<file path="src/rtl/regfile_wb_arbiter_if.sv">
// -----------------------------------------------------------------------------
// regfile_wb_arbiter_if
// Bundles the signals between the writeback arbiter and its neighbours:
//   - requester side : req_valid / req_rd / req_data in, req_ready out
//   - register file  : reg_write / rd / reg_write_data out,
//                      rf_rs1_data / rf_rs2_data raw read data in
//   - decode side    : rs1 / rs2 read addresses in, rs1_data / rs2_data out
//   - statistics     : conflict_cnt out
// master modport : the surrounding pipeline (requesters, register file, decode)
// slave modport  : the arbiter itself
// -----------------------------------------------------------------------------
interface regfile_wb_arbiter_if #(
    parameter int NUM_REQ = 3,
    parameter int XLEN    = 32
);
    logic [NUM_REQ-1:0]      req_valid;
    logic [5*NUM_REQ-1:0]    req_rd;
    logic [XLEN*NUM_REQ-1:0] req_data;
    logic [NUM_REQ-1:0]      req_ready;

    logic                    reg_write;
    logic [4:0]              rd;
    logic [XLEN-1:0]         reg_write_data;

    logic [4:0]              rs1;
    logic [4:0]              rs2;
    logic [XLEN-1:0]         rf_rs1_data;
    logic [XLEN-1:0]         rf_rs2_data;
    logic [XLEN-1:0]         rs1_data;
    logic [XLEN-1:0]         rs2_data;

    logic [15:0]             conflict_cnt;

    modport master (
        output req_valid, req_rd, req_data, rs1, rs2, rf_rs1_data, rf_rs2_data,
        input  req_ready, reg_write, rd, reg_write_data, rs1_data, rs2_data,
               conflict_cnt
    );

    modport slave (
        input  req_valid, req_rd, req_data, rs1, rs2, rf_rs1_data, rf_rs2_data,
        output req_ready, reg_write, rd, reg_write_data, rs1_data, rs2_data,
               conflict_cnt
    );
endinterface

</file>
<file path="src/rtl/regfile_wb_arbiter.sv">
// -----------------------------------------------------------------------------
// regfile_wb_arbiter
// Round-robin arbiter that merges NUM_REQ writeback sources (0=ALU, 1=MUL,
// 2=LSU by default) into the single register-file write port.  The winner is
// captured in one writeback stage register which drives the register file
// write one cycle later and also feeds a bypass path back to decode.
//
// Ports:
//   clk      : clock, rising-edge active
//   reset_n  : asynchronous, active-low reset
//   bus      : regfile_wb_arbiter_if.slave (requesters, register file write,
//              decode read bypass, conflict counter)
// -----------------------------------------------------------------------------
module regfile_wb_arbiter #(
    parameter int NUM_REQ = 3,
    parameter int XLEN    = 32
) (
    input  logic                clk,
    input  logic                reset_n,
    regfile_wb_arbiter_if.slave bus
);
    localparam int               IDX_W     = $clog2(NUM_REQ);
    // Resetting to the last requester makes requester 0 the first to win.
    localparam logic [IDX_W-1:0] LAST_RST  = IDX_W'(NUM_REQ - 1);
    localparam logic [IDX_W:0]   NUM_REQ_W = (IDX_W + 1)'(NUM_REQ);

    logic [IDX_W-1:0] last_grant_q, last_grant_d;
    logic             wb_valid_q, wb_valid_d;
    logic [4:0]       wb_rd_q, wb_rd_d;
    logic [XLEN-1:0]  wb_data_q, wb_data_d;
    logic [15:0]      conflict_cnt_q, conflict_cnt_d;

    logic [NUM_REQ-1:0] grant_oh;
    logic               grant_found;
    logic [IDX_W-1:0]   grant_idx;
    logic [IDX_W:0]     cand_sum;
    logic [IDX_W-1:0]   cand;
    logic [IDX_W:0]     vld_count;
    logic               wb_we;

    // Round-robin search starting just after the previous winner. The sum is
    // one bit wider than an index so the wrap can be done by one subtract.
    always_comb begin
        grant_oh    = '0;
        grant_found = 1'b0;
        grant_idx   = last_grant_q;
        cand_sum    = '0;
        cand        = '0;
        for (int k = 1; k <= NUM_REQ; k++) begin
            cand_sum = {1'b0, last_grant_q} + (IDX_W + 1)'(k);
            if (cand_sum >= NUM_REQ_W) begin
                cand_sum = cand_sum - NUM_REQ_W;
            end
            cand = cand_sum[IDX_W-1:0];
            if (!grant_found && bus.req_valid[cand]) begin
                grant_found    = 1'b1;
                grant_idx      = cand;
                grant_oh[cand] = 1'b1;
            end
        end
    end

    always_comb begin
        vld_count = '0;
        for (int i = 0; i < NUM_REQ; i++) begin
            vld_count = vld_count + (IDX_W + 1)'(bus.req_valid[i]);
        end
    end

    // Next-state for the writeback stage, arbitration pointer and counter.
    always_comb begin
        wb_valid_d = grant_found;
        wb_rd_d    = wb_rd_q;
        wb_data_d  = wb_data_q;
        for (int i = 0; i < NUM_REQ; i++) begin
            if (grant_oh[i]) begin
                wb_rd_d   = bus.req_rd[5*i +: 5];
                wb_data_d = bus.req_data[XLEN*i +: XLEN];
            end
        end

        last_grant_d = grant_found ? grant_idx : last_grant_q;

        conflict_cnt_d = conflict_cnt_q;
        if ((vld_count >= (IDX_W + 1)'(2)) && (conflict_cnt_q != 16'hFFFF)) begin
            conflict_cnt_d = conflict_cnt_q + 16'd1;
        end
    end

    // ---- writeback stage register ----
    always_ff @(posedge clk or negedge reset_n) begin
        if (!reset_n) begin
            wb_valid_q     <= 1'b0;
            wb_rd_q        <= 5'd0;
            wb_data_q      <= '0;
            last_grant_q   <= LAST_RST;
            conflict_cnt_q <= 16'd0;
        end else begin
            wb_valid_q     <= wb_valid_d;
            wb_rd_q        <= wb_rd_d;
            wb_data_q      <= wb_data_d;
            last_grant_q   <= last_grant_d;
            conflict_cnt_q <= conflict_cnt_d;
        end
    end

    // The search above is purely combinational, so it is masked while reset
    // is held to keep requesters from seeing a grant that cannot be taken.
    assign bus.req_ready = reset_n ? grant_oh : '0;

    // x0 writes are swallowed here and are never forwarded.
    assign wb_we              = wb_valid_q && (wb_rd_q != 5'd0);
    assign bus.reg_write      = wb_we;
    assign bus.rd             = wb_rd_q;
    assign bus.reg_write_data = wb_data_q;

    assign bus.rs1_data = (wb_we && (wb_rd_q == bus.rs1)) ? wb_data_q : bus.rf_rs1_data;
    assign bus.rs2_data = (wb_we && (wb_rd_q == bus.rs2)) ? wb_data_q : bus.rf_rs2_data;

    assign bus.conflict_cnt = conflict_cnt_q;
endmodule

</file>
<file path="src/flat_wrapper.sv">
// flat-port wrapper written by rule: the top's interface ports become plain ports
module regfile_wb_arbiter_flat 
#(
    parameter int NUM_REQ = 3,
    parameter int XLEN    = 32
)
  (clk, reset_n, bus_req_valid, bus_req_rd, bus_req_data, bus_rs1, bus_rs2, bus_rf_rs1_data, bus_rf_rs2_data, bus_req_ready, bus_reg_write, bus_rd, bus_reg_write_data, bus_rs1_data, bus_rs2_data, bus_conflict_cnt);
  regfile_wb_arbiter_if #(.NUM_REQ(NUM_REQ), .XLEN(XLEN)) bus_i ();
  input  logic clk;
  input  logic reset_n;
  input wire logic [$bits(bus_i.req_valid)-1:0] bus_req_valid;
  input wire logic [$bits(bus_i.req_rd)-1:0] bus_req_rd;
  input wire logic [$bits(bus_i.req_data)-1:0] bus_req_data;
  input wire logic [$bits(bus_i.rs1)-1:0] bus_rs1;
  input wire logic [$bits(bus_i.rs2)-1:0] bus_rs2;
  input wire logic [$bits(bus_i.rf_rs1_data)-1:0] bus_rf_rs1_data;
  input wire logic [$bits(bus_i.rf_rs2_data)-1:0] bus_rf_rs2_data;
  output wire logic [$bits(bus_i.req_ready)-1:0] bus_req_ready;
  output wire logic [$bits(bus_i.reg_write)-1:0] bus_reg_write;
  output wire logic [$bits(bus_i.rd)-1:0] bus_rd;
  output wire logic [$bits(bus_i.reg_write_data)-1:0] bus_reg_write_data;
  output wire logic [$bits(bus_i.rs1_data)-1:0] bus_rs1_data;
  output wire logic [$bits(bus_i.rs2_data)-1:0] bus_rs2_data;
  output wire logic [$bits(bus_i.conflict_cnt)-1:0] bus_conflict_cnt;
  assign bus_i.req_valid = bus_req_valid;
  assign bus_i.req_rd = bus_req_rd;
  assign bus_i.req_data = bus_req_data;
  assign bus_i.rs1 = bus_rs1;
  assign bus_i.rs2 = bus_rs2;
  assign bus_i.rf_rs1_data = bus_rf_rs1_data;
  assign bus_i.rf_rs2_data = bus_rf_rs2_data;
  assign bus_req_ready = bus_i.req_ready;
  assign bus_reg_write = bus_i.reg_write;
  assign bus_rd = bus_i.rd;
  assign bus_reg_write_data = bus_i.reg_write_data;
  assign bus_rs1_data = bus_i.rs1_data;
  assign bus_rs2_data = bus_i.rs2_data;
  assign bus_conflict_cnt = bus_i.conflict_cnt;
  regfile_wb_arbiter #(.NUM_REQ(NUM_REQ), .XLEN(XLEN)) u_core (.clk(clk), .reset_n(reset_n), .bus(bus_i));
endmodule
</file>
<file path="config.mk">
export PLATFORM = ihp-sg13g2
export DESIGN_NAME = regfile_wb_arbiter_flat
export DESIGN_NICKNAME = d
export VERILOG_FILES = /design/src/rtl/regfile_wb_arbiter_if.sv /design/src/rtl/regfile_wb_arbiter.sv /design/src/flat_wrapper.sv
export SDC_FILE = /design/constraint.sdc
export NUM_CORES = 1
export LEC_CHECK = 0
export BUFFER_PORTS_ARGS = -buffer_cell sg13g2_buf_2
export CAP_MARGIN = 15
export CORE_MARGIN = 24
export CORE_UTILIZATION = 46
export DETAILED_ROUTE_END_ITERATION = 8
export PLACE_DENSITY = 0.84
export RECOVER_POWER = 25
export SYNTH_ARGS = -nofsm -noshare
export SYNTH_HDL_FRONTEND = slang
export SYNTH_SLANG_ARGS = --single-unit
</file>
<file path="constraint.sdc">
create_clock -name clk -period 1.5 [get_ports clk]
set_input_delay 0.075 -clock clk [delete_from_list [all_inputs] [get_ports clk]]
set_output_delay 0.075 -clock clk [all_outputs]
set_load 0.03 [all_outputs]
</file>
<file path="ihp-sg13g2_excerpts/config.mk">
# Some lines of ihp-sg13g2/config.mk
# The design's config.mk overrides what is set with ?=.
export DONT_USE_CELLS += \
sg13g2_lgcp_1 \
sg13g2_sighold \
sg13g2_slgcp_1 \
sg13g2_dfrbp_2
export IO_PLACER_V ?= Metal2
export IO_PLACER_H ?= Metal3
export MIN_ROUTING_LAYER    ?= Metal2
export MAX_ROUTING_LAYER    ?= Metal5
</file>
<file path="ihp-sg13g2_excerpts/tech.lef">
# Some lines of ihp-sg13g2/lef/sg13g2_tech.lef
LAYER Metal1
  TYPE ROUTING ;
  DIRECTION HORIZONTAL ;
  PITCH 0.42 ;
  WIDTH 0.16 ;
END Metal1
LAYER Metal2
  TYPE ROUTING ;
  DIRECTION VERTICAL ;
  PITCH 0.48 ;
  WIDTH 0.20 ;
END Metal2
LAYER Metal3
  TYPE ROUTING ;
  DIRECTION HORIZONTAL ;
  PITCH 0.42 ;
  WIDTH 0.20 ;
END Metal3
LAYER Metal4
  TYPE ROUTING ;
  DIRECTION VERTICAL ;
  PITCH 0.48 ;
  WIDTH 0.20 ;
END Metal4
LAYER Metal5
  TYPE ROUTING ;
  DIRECTION HORIZONTAL ;
  PITCH 0.42 ;
  WIDTH 0.20 ;
END Metal5
# Some lines of ihp-sg13g2/lef/sg13g2_stdcell.lef
SITE CoreSite
  CLASS CORE ;
  SIZE 0.48 BY 3.78 ;
END CoreSite
</file>
<file path="ihp-sg13g2_excerpts/setRC.tcl">
# Some lines of ihp-sg13g2/setRC.tcl
# kohm/um and pF/um, for estimates until the routed wires are extracted.
set_layer_rc -layer Metal2 -resistance 2.53519E-03 -capacitance 1.69121E-04
set_layer_rc -layer Metal3 -resistance 1.54329E-03 -capacitance 1.82832E-04
set_layer_rc -layer Metal4 -resistance 6.31424E-04 -capacitance 1.66454E-04
set_layer_rc -layer Metal5 -resistance 6.84051E-04 -capacitance 8.57431E-05
set_wire_rc -signal -resistance 2.07259E-03 -capacitance 1.73072E-04
set_wire_rc -clock -resistance 2.48603E-03 -capacitance 1.44812E-04
</file>
<file path="ihp-sg13g2_excerpts/cells.lib">
/* Excerpt of the cell library that the flow read, with its values unchanged. Cells: for some kinds
   of gate, the type with the most instances after synthesis of run 1. Some cells of the worst setup
   path after synthesis of run 1 are included. Some of that path's arcs have their delay table, in
   full. Where several tables fit an arc's edges, the slowest sets its delay; tables that set no
   delay on this path are left out. Other cells, attributes and tables are omitted. */
/* ihp-sg13g2/lib/sg13g2_stdcell_typ_1p20V_25C.lib */
library (sg13g2_stdcell_typ_1p20V_25C) {
  delay_model : table_lookup;
  capacitive_load_unit (1,pf);
  leakage_power_unit : "1pW";
  time_unit : "1ns";
  voltage_unit : "1V";
  nom_temperature : 25;
  nom_voltage : 1.2;
  operating_conditions (sg13g2_stdcell_typ_1p20V_25C) {
    process : 1;
    temperature : 25;
    voltage : 1.2;
  }
  lu_table_template (TIMING_DELAY_7x7ds1) {
    variable_1 : input_net_transition;
    variable_2 : total_output_net_capacitance;
  }
  cell (sg13g2_a21oi_1) {
    area : 9.072;
    pin (Y) {
      direction : "output";
      function : "!((A1*A2)+B1)";
      max_capacitance : 0.3;
      timing () {
        related_pin : "A2";
        timing_sense : negative_unate;
        timing_type : combinational;
        cell_rise (TIMING_DELAY_7x7ds1) {
          index_1 ("0.0186, 0.0966, 0.174, 0.3294, 0.6408, 1.263, 2.5074");
          index_2 ("0.001, 0.0234, 0.039, 0.0648, 0.108, 0.18, 0.3");
          values ( \
            "0.0549455, 0.186451, 0.276798, 0.42621, 0.675843, 1.09195, 1.7847", \
            "0.0831245, 0.219637, 0.310125, 0.459486, 0.709508, 1.12567, 1.81979", \
            "0.100136, 0.247476, 0.338835, 0.488364, 0.738427, 1.15533, 1.84734", \
            "0.12236, 0.296557, 0.393826, 0.546295, 0.796906, 1.21322, 1.90683", \
            "0.149599, 0.375366, 0.487611, 0.654506, 0.914106, 1.33362, 2.02739", \
            "0.180584, 0.486707, 0.627909, 0.826543, 1.11728, 1.56075, 2.26428", \
            "0.221985, 0.635455, 0.826465, 1.08257, 1.43728, 1.94731, 2.70578" \
          );
        }
      }
    }
    pin (A1) {
      direction : "input";
      capacitance : 0.00301392;
    }
    pin (A2) {
      direction : "input";
      capacitance : 0.00304949;
    }
    pin (B1) {
      direction : "input";
      capacitance : 0.00287829;
    }
  }
  cell (sg13g2_dfrbpq_1) {
    area : 48.9888;
    cell_leakage_power : 510.516;
    pin (Q) {
      direction : "output";
      function : "IQ";
      max_capacitance : 0.3;
    }
    pin (CLK) {
      direction : "input";
      capacitance : 0.00276968;
    }
    pin (D) {
      direction : "input";
      capacitance : 0.00141962;
    }
    pin (RESET_B) {
      direction : "input";
      capacitance : 0.00508666;
    }
    ff (IQ,IQN) {
      clear : "RESET_B'";
      clocked_on : "CLK";
      next_state : "D";
    }
  }
  cell (sg13g2_inv_1) {
    area : 5.4432;
    cell_leakage_power : 63.0032;
    pin (Y) {
      direction : "output";
      function : "!(A)";
      max_capacitance : 0.3;
    }
    pin (A) {
      direction : "input";
      capacitance : 0.00286745;
    }
  }
  cell (sg13g2_mux2_1) {
    area : 18.144;
    cell_leakage_power : 246.339;
    pin (X) {
      direction : "output";
      function : "(!S*A0)+(S*A1)";
      max_capacitance : 0.3;
      timing () {
        related_pin : "S";
        timing_sense : negative_unate;
        timing_type : combinational;
        when : "(A0 * !A1)";
        cell_rise (TIMING_DELAY_7x7ds1) {
          index_1 ("0.0186, 0.0966, 0.174, 0.3294, 0.6408, 1.263, 2.5074");
          index_2 ("0.001, 0.0234, 0.039, 0.0648, 0.108, 0.18, 0.3");
          values ( \
            "0.115562, 0.184804, 0.228487, 0.300162, 0.420002, 0.619189, 0.950864", \
            "0.148863, 0.218209, 0.261906, 0.333675, 0.453421, 0.652689, 0.984593", \
            "0.169573, 0.238893, 0.282511, 0.354227, 0.473924, 0.673092, 1.00505", \
            "0.198968, 0.268352, 0.312032, 0.383808, 0.503451, 0.702602, 1.03451", \
            "0.239616, 0.309238, 0.352924, 0.424786, 0.544443, 0.743686, 1.07545", \
            "0.291374, 0.361519, 0.405289, 0.477068, 0.596893, 0.796155, 1.12786", \
            "0.354329, 0.426147, 0.46997, 0.541779, 0.661602, 0.861093, 1.19323" \
          );
        }
      }
    }
    pin (A0) {
      direction : "input";
      capacitance : 0.00278055;
    }
    pin (A1) {
      direction : "input";
      capacitance : 0.00288461;
    }
    pin (S) {
      direction : "input";
      capacitance : 0.00505031;
    }
  }
  cell (sg13g2_nor3_1) {
    area : 9.072;
    cell_leakage_power : 95.0841;
    pin (Y) {
      direction : "output";
      function : "!(A+B+C)";
      max_capacitance : 0.3;
    }
    pin (A) {
      direction : "input";
      capacitance : 0.00301098;
    }
    pin (B) {
      direction : "input";
      capacitance : 0.00302226;
    }
    pin (C) {
      direction : "input";
      capacitance : 0.00289876;
    }
  }
}
</file>
Word level (Yosys, flattened, before mapping)
Cells that the tools add are included.
Word-level totals
  bits in registers: 56
  input bits: 190
  word-level logic and storage cells: 77
Operators by class
  add/subtract/negate cells: 9
  $lt $le $gt $ge: 10
  equality and inequality tests: 3
  muxes and demuxes: 33
  bitwise operators: 2
  reductions and logical operators: 15
Operators by type and width (number)
  32-bit two-way mux: 5
  16-bit by 1-bit adder with 16-bit output (second input constant): 1
  16-bit inequality test (second input constant): 1
  5-bit two-way mux: 3
  3-bit by 2-bit greater-or-equal comparator with 1-bit output (second input constant): 4
  2-bit two-way mux: 6
  3-bit two-way mux: 4
  5-bit == test: 2
  1-bit logical AND: 9
  2-bit by 3-bit less-than comparator with 1-bit output (second input constant): 3
  1-bit two-way mux: 9
  2-bit by 2-bit adder with 3-bit output (second input constant): 2
  1-bit binary-select mux with 2-bit select: 3
  1-bit demux with 2-bit select: 3
  2-bit by 1-bit greater-or-equal comparator with 1-bit output (second input constant): 3
  3-bit bitwise OR: 2
  3-bit nonzero test: 2
  2-bit subtractor (second input constant): 3
  5-bit nonzero test: 1
  2-bit by 1-bit adder with 3-bit output (second input constant): 1
  3-bit by 1-bit adder with 3-bit output: 1
  1-bit by 1-bit adder with 2-bit output: 1
  1-bit zero test: 2
  2-bit AND reduction: 1

Longest topological paths before layout
Gate-level depths: netlist of run 1.
  word-level depth: 15
  depth in mapped cells: 8
  mapped depth without buffers: 4

Worst setup path before layout of run 1
OpenSTA, ideal clock, no wires.
  kind: register to output
  start: reg u_core.wb_rd_q[3], in the netlist u_core.bus.rd[3]
  end: out bus_rs2_data[10]
  arrival time: 1.262 ns
  setup slack: 0.163 ns
  stages on the path, launching flop included: 7
  cells stage by stage: dfrbpq_1 > nor4_1 > a21oi_1 > nand4_1 > buf_2 > buf_8 > mux2_1
On the way
  word-level cells in the longest chain between the ends: 4
  elaborated cells on any way between the ends: 5
  those cells by class: eq/ne: 1; mux: 1; reduce/logical: 3
RTL lines
  from (decl): line regfile_wb_arbiter.sv:29  | logic [4:0] wb_rd_q, wb_rd_d;
  from (signal assigned): line regfile_wb_arbiter.sv:100  | wb_rd_q <= wb_rd_d;
  5-bit nonzero test: line regfile_wb_arbiter.sv:112  | assign wb_we = wb_valid_q && (wb_rd_q != 5'd0);
  1-bit logical AND: line regfile_wb_arbiter.sv:112
  named net bus_reg_write: line flat_wrapper.sv:19  | output wire logic [$bits(bus_i.reg_write)-1:0] bus_reg_write;
  1-bit logical AND: line regfile_wb_arbiter.sv:118  | assign bus.rs2_data = (wb_we && (wb_rd_q == bus.rs2)) ? wb_data_q : bus.rf_rs2_data;
  32-bit two-way mux: line regfile_wb_arbiter.sv:118
  to (decl): line flat_wrapper.sv:23  | output wire logic [$bits(bus_i.rs2_data)-1:0] bus_rs2_data;
The timed path passes the listed nets, and every way through them passes these cells.

Final worst setup path of run 1
  start: reg u_core.wb_rd_q[3], in the netlist u_core.bus.rd[3]
  end: out bus_rs2_data[17]
On the way
  word-level cells in the longest chain between the ends: 4
  elaborated cells on any way between the ends: 5
  those cells by class: eq/ne: 1; mux: 1; reduce/logical: 3
RTL lines (line)
  5-bit nonzero test: regfile_wb_arbiter.sv:112
  1-bit logical AND: regfile_wb_arbiter.sv:112
  1-bit logical AND *: regfile_wb_arbiter.sv:118
  32-bit two-way mux *: regfile_wb_arbiter.sv:118
Every way passes the cells marked *; elsewhere a longest branch is shown, timed or not.

Use of the excerpt's cells after synthesis of run 1
Instances and area
  inv_1: number 124, area of all instances 675.0 um2
  mux2_1: number 103, area of all instances 1868.8 um2
  dfrbpq_1: number 56, area of all instances 2743.4 um2
  nor3_1: number 45, area of all instances 408.2 um2
  a21oi_1: number 12, area of all instances 108.9 um2
  other types (29): number 151, area of all instances 1955.9 um2
  total: number 491, area of all instances 7760.2 um2

Cell delays on the worst setup path before layout of run 1
OpenSTA, ideal clock, no wires.
Start of the path
  kind: register to output
  launch clock arrival: 0.0000 ns
Arcs
  dfrbpq_1: timing arc CLK -> Q, edge in and out rise -> rise, input slew 0.0000 ns, fanout 5, load capacitance 0.0475 pF, arc delay 0.2794 ns, arrival at the output 0.2794 ns
  nor4_1: timing arc A -> Y, edge in and out rise -> fall, input slew 0.1997 ns, fanout 1, load capacitance 0.0030 pF, arc delay 0.0982 ns, arrival at the output 0.3777 ns
  a21oi_1: timing arc A2 -> Y, edge in and out fall -> rise, input slew 0.0641 ns, fanout 3, load capacitance 0.0358 pF, arc delay 0.2777 ns, arrival at the output 0.6554 ns
  nand4_1: timing arc A -> Y, edge in and out rise -> fall, input slew 0.3180 ns, fanout 1, load capacitance 0.0026 pF, arc delay 0.1425 ns, arrival at the output 0.7978 ns
  buf_2: timing arc A -> X, edge in and out fall -> fall, input slew 0.1134 ns, fanout 5, load capacitance 0.0353 pF, arc delay 0.1498 ns, arrival at the output 0.9477 ns
  buf_8: timing arc A -> X, edge in and out fall -> fall, input slew 0.0670 ns, fanout 10, load capacitance 0.0500 pF, arc delay 0.1035 ns, arrival at the output 1.0512 ns
  mux2_1: timing arc S -> X, edge in and out fall -> rise, input slew 0.0355 ns, fanout 1, load capacitance 0.0300 pF, arc delay 0.2105 ns, arrival at the output 1.2617 ns
End of the path
  arrival time: 1.2617 ns
  data required time: 1.4250 ns
  setup slack: 0.1633 ns

==> flow_summary.json, run 1 <==
{
  "status": "complete, no violations",
  "drv_fanout": 0,
  "hold_viol": 0,
  "max_slew_margin": 0.885,
  "synthTopCellsByArea": "dfrbpq_1, mux2_1, inv_1, a221oi_1, nor3_1",
  "core-area_um2": 16200,
  "n_antenna_cell": 0,
  "dieArea_um2": 31600,
  "synthToLayoutAreaGrowth_pct": 46.7,
  "grt_overflow": 0,
  "p_comb_frac": 0.395,
  "yosysTopAreaCell": "dfrbpq_1",
  "stdcell_count": 839,
  "synthTopCellsByCount": "inv_1, mux2_1, dfrbpq_1, nor3_1, a221oi_1",
  "dp_hpwl_um": 23300,
  "dr_total_vias": 4891,
  "num-nets-final": 1031,
  "min_period_ps": 1440,
  "clkPwrFrac": 0.103,
  "ant_nets": 0,
  "synth_comb_area_leader": "multiplexers",
  "n_tap_cell": 0,
  "clock-sinks": 56,
  "wl_um": 28300,
  "rr_worst_depth": 7,
  "power_density_nw_per_um2": 462,
  "antenna_found_initial": 0,
  "chipWidth_um": 178,
  "fin_util": 0.704,
  "synth.most_common_cell": "inv_1",
  "wire_per_inst_um": 33.8,
  "synth-simple-area-share": 0.124,
  "die_h_um": 178,
  "crit_type": "flip-flop to output pin",
  "fin_crit_sh": 0.957,
  "path_max_fanout": 8,
  "netlist_area_um2": 7760,
  "portBuffers": 310,
  "drc": 0,
  "synth_ff_type": "dfrbpq_1",
  "grt_pass1_wl_um": 37600,
  "initial_core_util": 0.480,
  "first_iter_violations": 359,
  "rows": 33,
  "synth.distinct_cells": 34,
  "firstDrtPassIters": 4,
  "gp_congestion": 0.666,
  "maxCapViolCount": 0,
  "seqPwrFrac": 0.501,
  "cts_root_buf": "buf_4",
  "reg2reg_setup_slack_ps": 100,
  "io_pins": 311,
  "synth-xor-area-share": 0.0281,
  "clk_latency_ps": 230,
  "placedCellCount": 820,
  "postSynthAreaPerCell_um2": 15.8,
  "drv_slew": 0,
  "cts_buffer_depth": 2,
  "power.switching_uw": 1700,
  "holdPathStages": 3,
  "worst-slew-pin-transition_ps": 287,
  "synth-seq-area-share": 0.354,
  "hold_ws_ps": 38.9,
  "fmax_mhz": 696,
  "startpoint_type": "flip-flop",
  "drive_gt1_frac": 0.424,
  "ys_ff_latch": 56,
  "p_leak_uw": 0.404,
  "hp-class": "input port to flip-flop",
  "syn-instance-count": 491,
  "yosys_warnings": 1,
  "p_int_uw": 3560,
  "syn-num-nets": 681,
  "first_global_vias": 4737,
  "clk_pin_slew_ps": 50,
  "endpoint_kind": "output pin",
  "vias_per_cell": 5.83,
  "cts-hold-fix-buffers": 0,
  "groute.usage.overall": 0.108,
  "grt_max_degree": 9,
  "cts_buffers": 9,
  "swShare": 0.323,
  "setup_viol": 0,
  "fin_skew_ps": 6.10,
  "setup_tns_ps": 0,
  "peakVddDrop_mv": 6.49,
  "cts_tree": "built",
  "synthMuxAreaShare": 0.243,
  "worstPathRequired_ps": 1420,
  "synth_top_area_frac": 0.354,
  "worst_ep_arrival_time_ps": 1360,
  "htree_levels": 3,
  "synth_compound_area_frac": 0.0959,
  "rsz0062_at_grt": "yes"
}
[flip-flops by register name (all words and copies together), names as in the netlist]
signal and cells:
u_core.bus.reg_write_data 32, u_core.last_grant_q 2, u_core.bus.conflict_cnt 16, u_core.bus.rd 5, u_core.wb_valid_q 1
[worst max-delay path, cell delays in order (launching register included)]
cell and delay, ps:
dfrbpq_2 220, xor2_1 120, nor3_2 110, nand4_1 160
buf_8 150, buf_16 90, mux2_1 170, buf_8 100
[per-stage QoR]
step | power, uW | setup slack, ps | cell area [um2]
after floorplan | 3790 | 163 | 7760
after global placement | 4470 | 209 | 10500
after detailed placement | 4550 | 102 | 10500
after CTS | 5090 | 0.367 | 10700
after global routing | 5490 | -43.2 | 11400
final | 5260 | 63.8 | 11400
[layout make-up]
cell class | instances | area [um2]
Inverter | 124 | 675
Multi-Input combinational cell | 277 | 3830
Timing Repair Buffer | 373 | 3990
Fill cell | 721 | 4780
Clock buffer | 9 | 131
Sequential cell | 56 | 2750
[logic make-up (layout without fill, tap and decap cells)]
| family | after synthesis | after routing |
|---|---|---|
| XOR/XNOR | 15 | 15 |
| flip-flops | 56 | 56 |
| AND/OR/NAND/NOR | 101 | 101 |
| multiplexers | 104 | 104 |
| AO/OA/AOI/OAI | 57 | 57 |
| buffers and inverters | 158 | 506 |
[per-layer routing]
metal	vias to the layer above	track usage	wire length, um
Metal1	2402	-	-
Metal2	2272	0.267	14400
Metal3	211	0.176	12800
Metal4	6	0.000144	1120
Metal5	-	0	23
[final timing paths]
path | startpoint | end
min in group asynchronous | reset_n | u_core.bus.reg_write_data[28]
max | u_core.bus.rd[3] | bus_rs2_data[17]
min | bus_req_data[64] | u_core.bus.reg_write_data[0]
max in group asynchronous | reset_n | u_core.bus.reg_write_data[23]
max reg2reg | u_core.last_grant_q[1] | u_core.bus.reg_write_data[1]
min reg2reg | u_core.bus.conflict_cnt[2] | u_core.bus.conflict_cnt[2]
[cells in the final DEF (no fill, tap or decap)]
cell type and instances:
and2_1 5, buf_4 16, buf_1 45, nor3_1 43
buf_8 35, a21oi_2 2, nand3_1 5, mux2_2 3
nor2_1 10, inv_1 124, dfrbpq_1 51, nor2_2 1
buf_16 4, mux2_1 101, xnor2_1 7, a21o_1 1
or2_1 2, a21oi_1 12, nand2_1 10, dfrbpq_2 5
or4_1 1, or3_1 1, nand3b_1 1, xor2_1 8
nor2b_2 1, nor2b_1 1, or3_2 1, nand4_1 5
nor3_2 3, nor4_2 3, buf_2 282, nand2b_1 5
a221oi_1 39, nor4_1 3, o21ai_1 3
[timing repair]
item,4_1_cts,5_1_grt
setup buffers,0,10
resized for setup,9,83
pin swaps,2,6
endpoints found under the setup margin,44,63
[power groups by stage]
stage                     sequential, uW  combinational, uW  clock [uW]
final                               2640               2080         543
after CTS                           2640               1900         550
after global placement              2640               1830           0
after detailed placement            2650               1890           0
after global routing                2670               2210         601
after floorplan                     2870                919           0
Power figures use the tool's default switching activity.
==> run 2: changes to the inputs <==
SLEW_MARGIN = 20   (was unset)
clock period = 1.35 ns   (was 1.5 ns; I/O delays follow)
==> flow_summary.json, run 2 (same netlist as run 1, synthesis figures left out) <==
{
  "initial_core_util": 0.480,
  "multi_input_area_um2": 3850,
  "worst_ep_arrival_time_ps": 1370,
  "portBuffers": 310,
  "rows": 33,
  "max_slew_margin": 0.892,
  "clk_pin_slew_ps": 60,
  "dp_hpwl_um": 23200,
  "drv_fanout": 0,
  "holdPathStages": 3,
  "largest_register_ffs": 32,
  "cts_buffer_depth": 2,
  "hp-class": "input port to flip-flop",
  "antenna_found_initial": 0,
  "worst-slew-pin-transition_ps": 271,
  "n_antenna_cell": 0,
  "synthToLayoutAreaGrowth_pct": 57.2,
  "status": "finished, violations left",
  "first_global_vias": 4932,
  "path_max_fanout": 8,
  "rsz0062_at_grt": "yes",
  "drt-metal2-wl_um": 15900,
  "p_total_uw": 6160,
  "dieArea_um2": 31600,
  "maxCapViolCount": 0,
  "wl_metal4_um": 2050,
  "fin_skew_ps": 9.57,
  "min_period_ps": 1430,
  "fin_crit_sh": 1.06,
  "power_density_nw_per_um2": 505,
  "wl_metal3_um": 13900,
  "wire_per_inst_um": 37.1,
  "hold_ws_ps": 22.7,
  "drc": 0,
  "layout_setup_ws_ps": -84.2,
  "die_h_um": 178,
  "violations": "negative setup slack",
  "firstDrtPassIters": 5,
  "grt_pass1_wl_um": 41500,
  "drive_gt1_frac": 0.435,
  "gp_congestion": 0.668,
  "layout_commonest_cell": "buf_2",
  "setup_viol": 65,
  "stdcell_count": 859,
  "fmax_mhz": 697,
  "wl_um": 31900,
  "rr_worst_depth": 7,
  "cts-hold-fix-buffers": 0,
  "htree_levels": 3,
  "io_pins": 311,
  "startpoint_type": "flip-flop",
  "num-nets-final": 1051,
  "grt_overflow": 0,
  "core-area_um2": 16200,
  "drv_slew": 0,
  "n_tap_cell": 0,
  "chipWidth_um": 178,
  "dp_slack_ps": -88.1,
  "peakVddDrop_mv": 8.17,
  "first_iter_violations": 410,
  "final_cell_mix": "buf_2, inv_1, mux2_1",
  "ant_nets": 0,
  "hold_viol": 0,
  "vias_per_cell": 6.11,
  "cts_tree": "built",
  "grt_max_degree": 9,
  "groute.usage.overall": 0.122,
  "clk_latency_ps": 240,
  "dr_total_vias": 5245,
  "p_leak_uw": 0.382,
  "worstPathRequired_ps": 1280,
  "nFillCells": 639,
  "crit_type": "flip-flop to output pin",
  "clock-sinks": 56,
  "cts_root_buf": "buf_4",
  "placedCellCount": 825,
  "cts_buffers": 9,
  "endpoint_kind": "output pin",
  "seqCellArea_um2": 2760
}
[run 2: changes by cell type in the layout (fill, tap and decap cells not counted), sizes merged]
cell,delta
buf,+20
[run 2: per-stage QoR]
| step | utilization | setup TNS, ps | cell area, um2 |
|---|---|---|---|
| floorplan | - | 0 | 7760 |
| global placement | 0.654 | 0 | 10600 |
| detailed placement | 0.654 | -952 | 10600 |
| CTS | 0.731 | -1770 | 11800 |
| global route | 0.755 | -8340 | 12200 |
| finish | 0.755 | -2820 | 12200 |
[run 2: path summary, 6_finish.rpt]
| kind | startpoint | endpoint | slack [ps] |
|---|---|---|---|
| worst max-delay path | u_core.bus.rd[4] | bus_rs1_data[3] | -80 |
| worst min-delay path | bus_req_data[85] | u_core.bus.reg_write_data[21] | 20 |
| worst max register to register | u_core.last_grant_q[1] | u_core.bus.reg_write_data[16] | 70 |
| worst min register to register | u_core.bus.conflict_cnt[12] | u_core.bus.conflict_cnt[12] | 310 |
| max in group asynchronous | reset_n | u_core.bus.rd[0] | 700 |
| min in group asynchronous | reset_n | u_core.bus.reg_write_data[26] | 260 |
[run 2: critical path, cell delays in order, from the launching register on]
cell,delay [ps]
dfrbpq_2,220
xor2_1,120
nor3_2,110
nand4_1,160
buf_8,150
buf_16,90
mux2_1,170
buf_8,100
[run 2: what timing repair did]
item / 4_1_cts / 5_1_grt
setup buffers: 17 / 9
gates resized for setup: 145 / 39
endpoints found under the setup margin: 91 / 87
pin swaps: 5 / 7
[run 2: layer usage]
layer | vias to the layer above | share of wire | track usage
Metal2 | 2505 | 0.50 | 0.315
Metal4 | 4 | 0.064 | 0.00445
Metal1 | 2436 | - | -
Metal5 | - | 0.00022 | 0
Metal3 | 300 | 0.44 | 0.184
[run 2: power by group]
group          total (uW)  switching (uW)  internal, uW
Clock                 621             373           247
Combinational        2590            1350          1240
Sequential           2950             287          2660
Total                6160            2010          4150
[run 2: cell type report]
cell class                 instances  share of cell area
timing repair buffer             393               0.392
sequential                        56               0.226
inverter                         124              0.0553
multi-input combinational        277               0.316
clock buffer                       9              0.0107
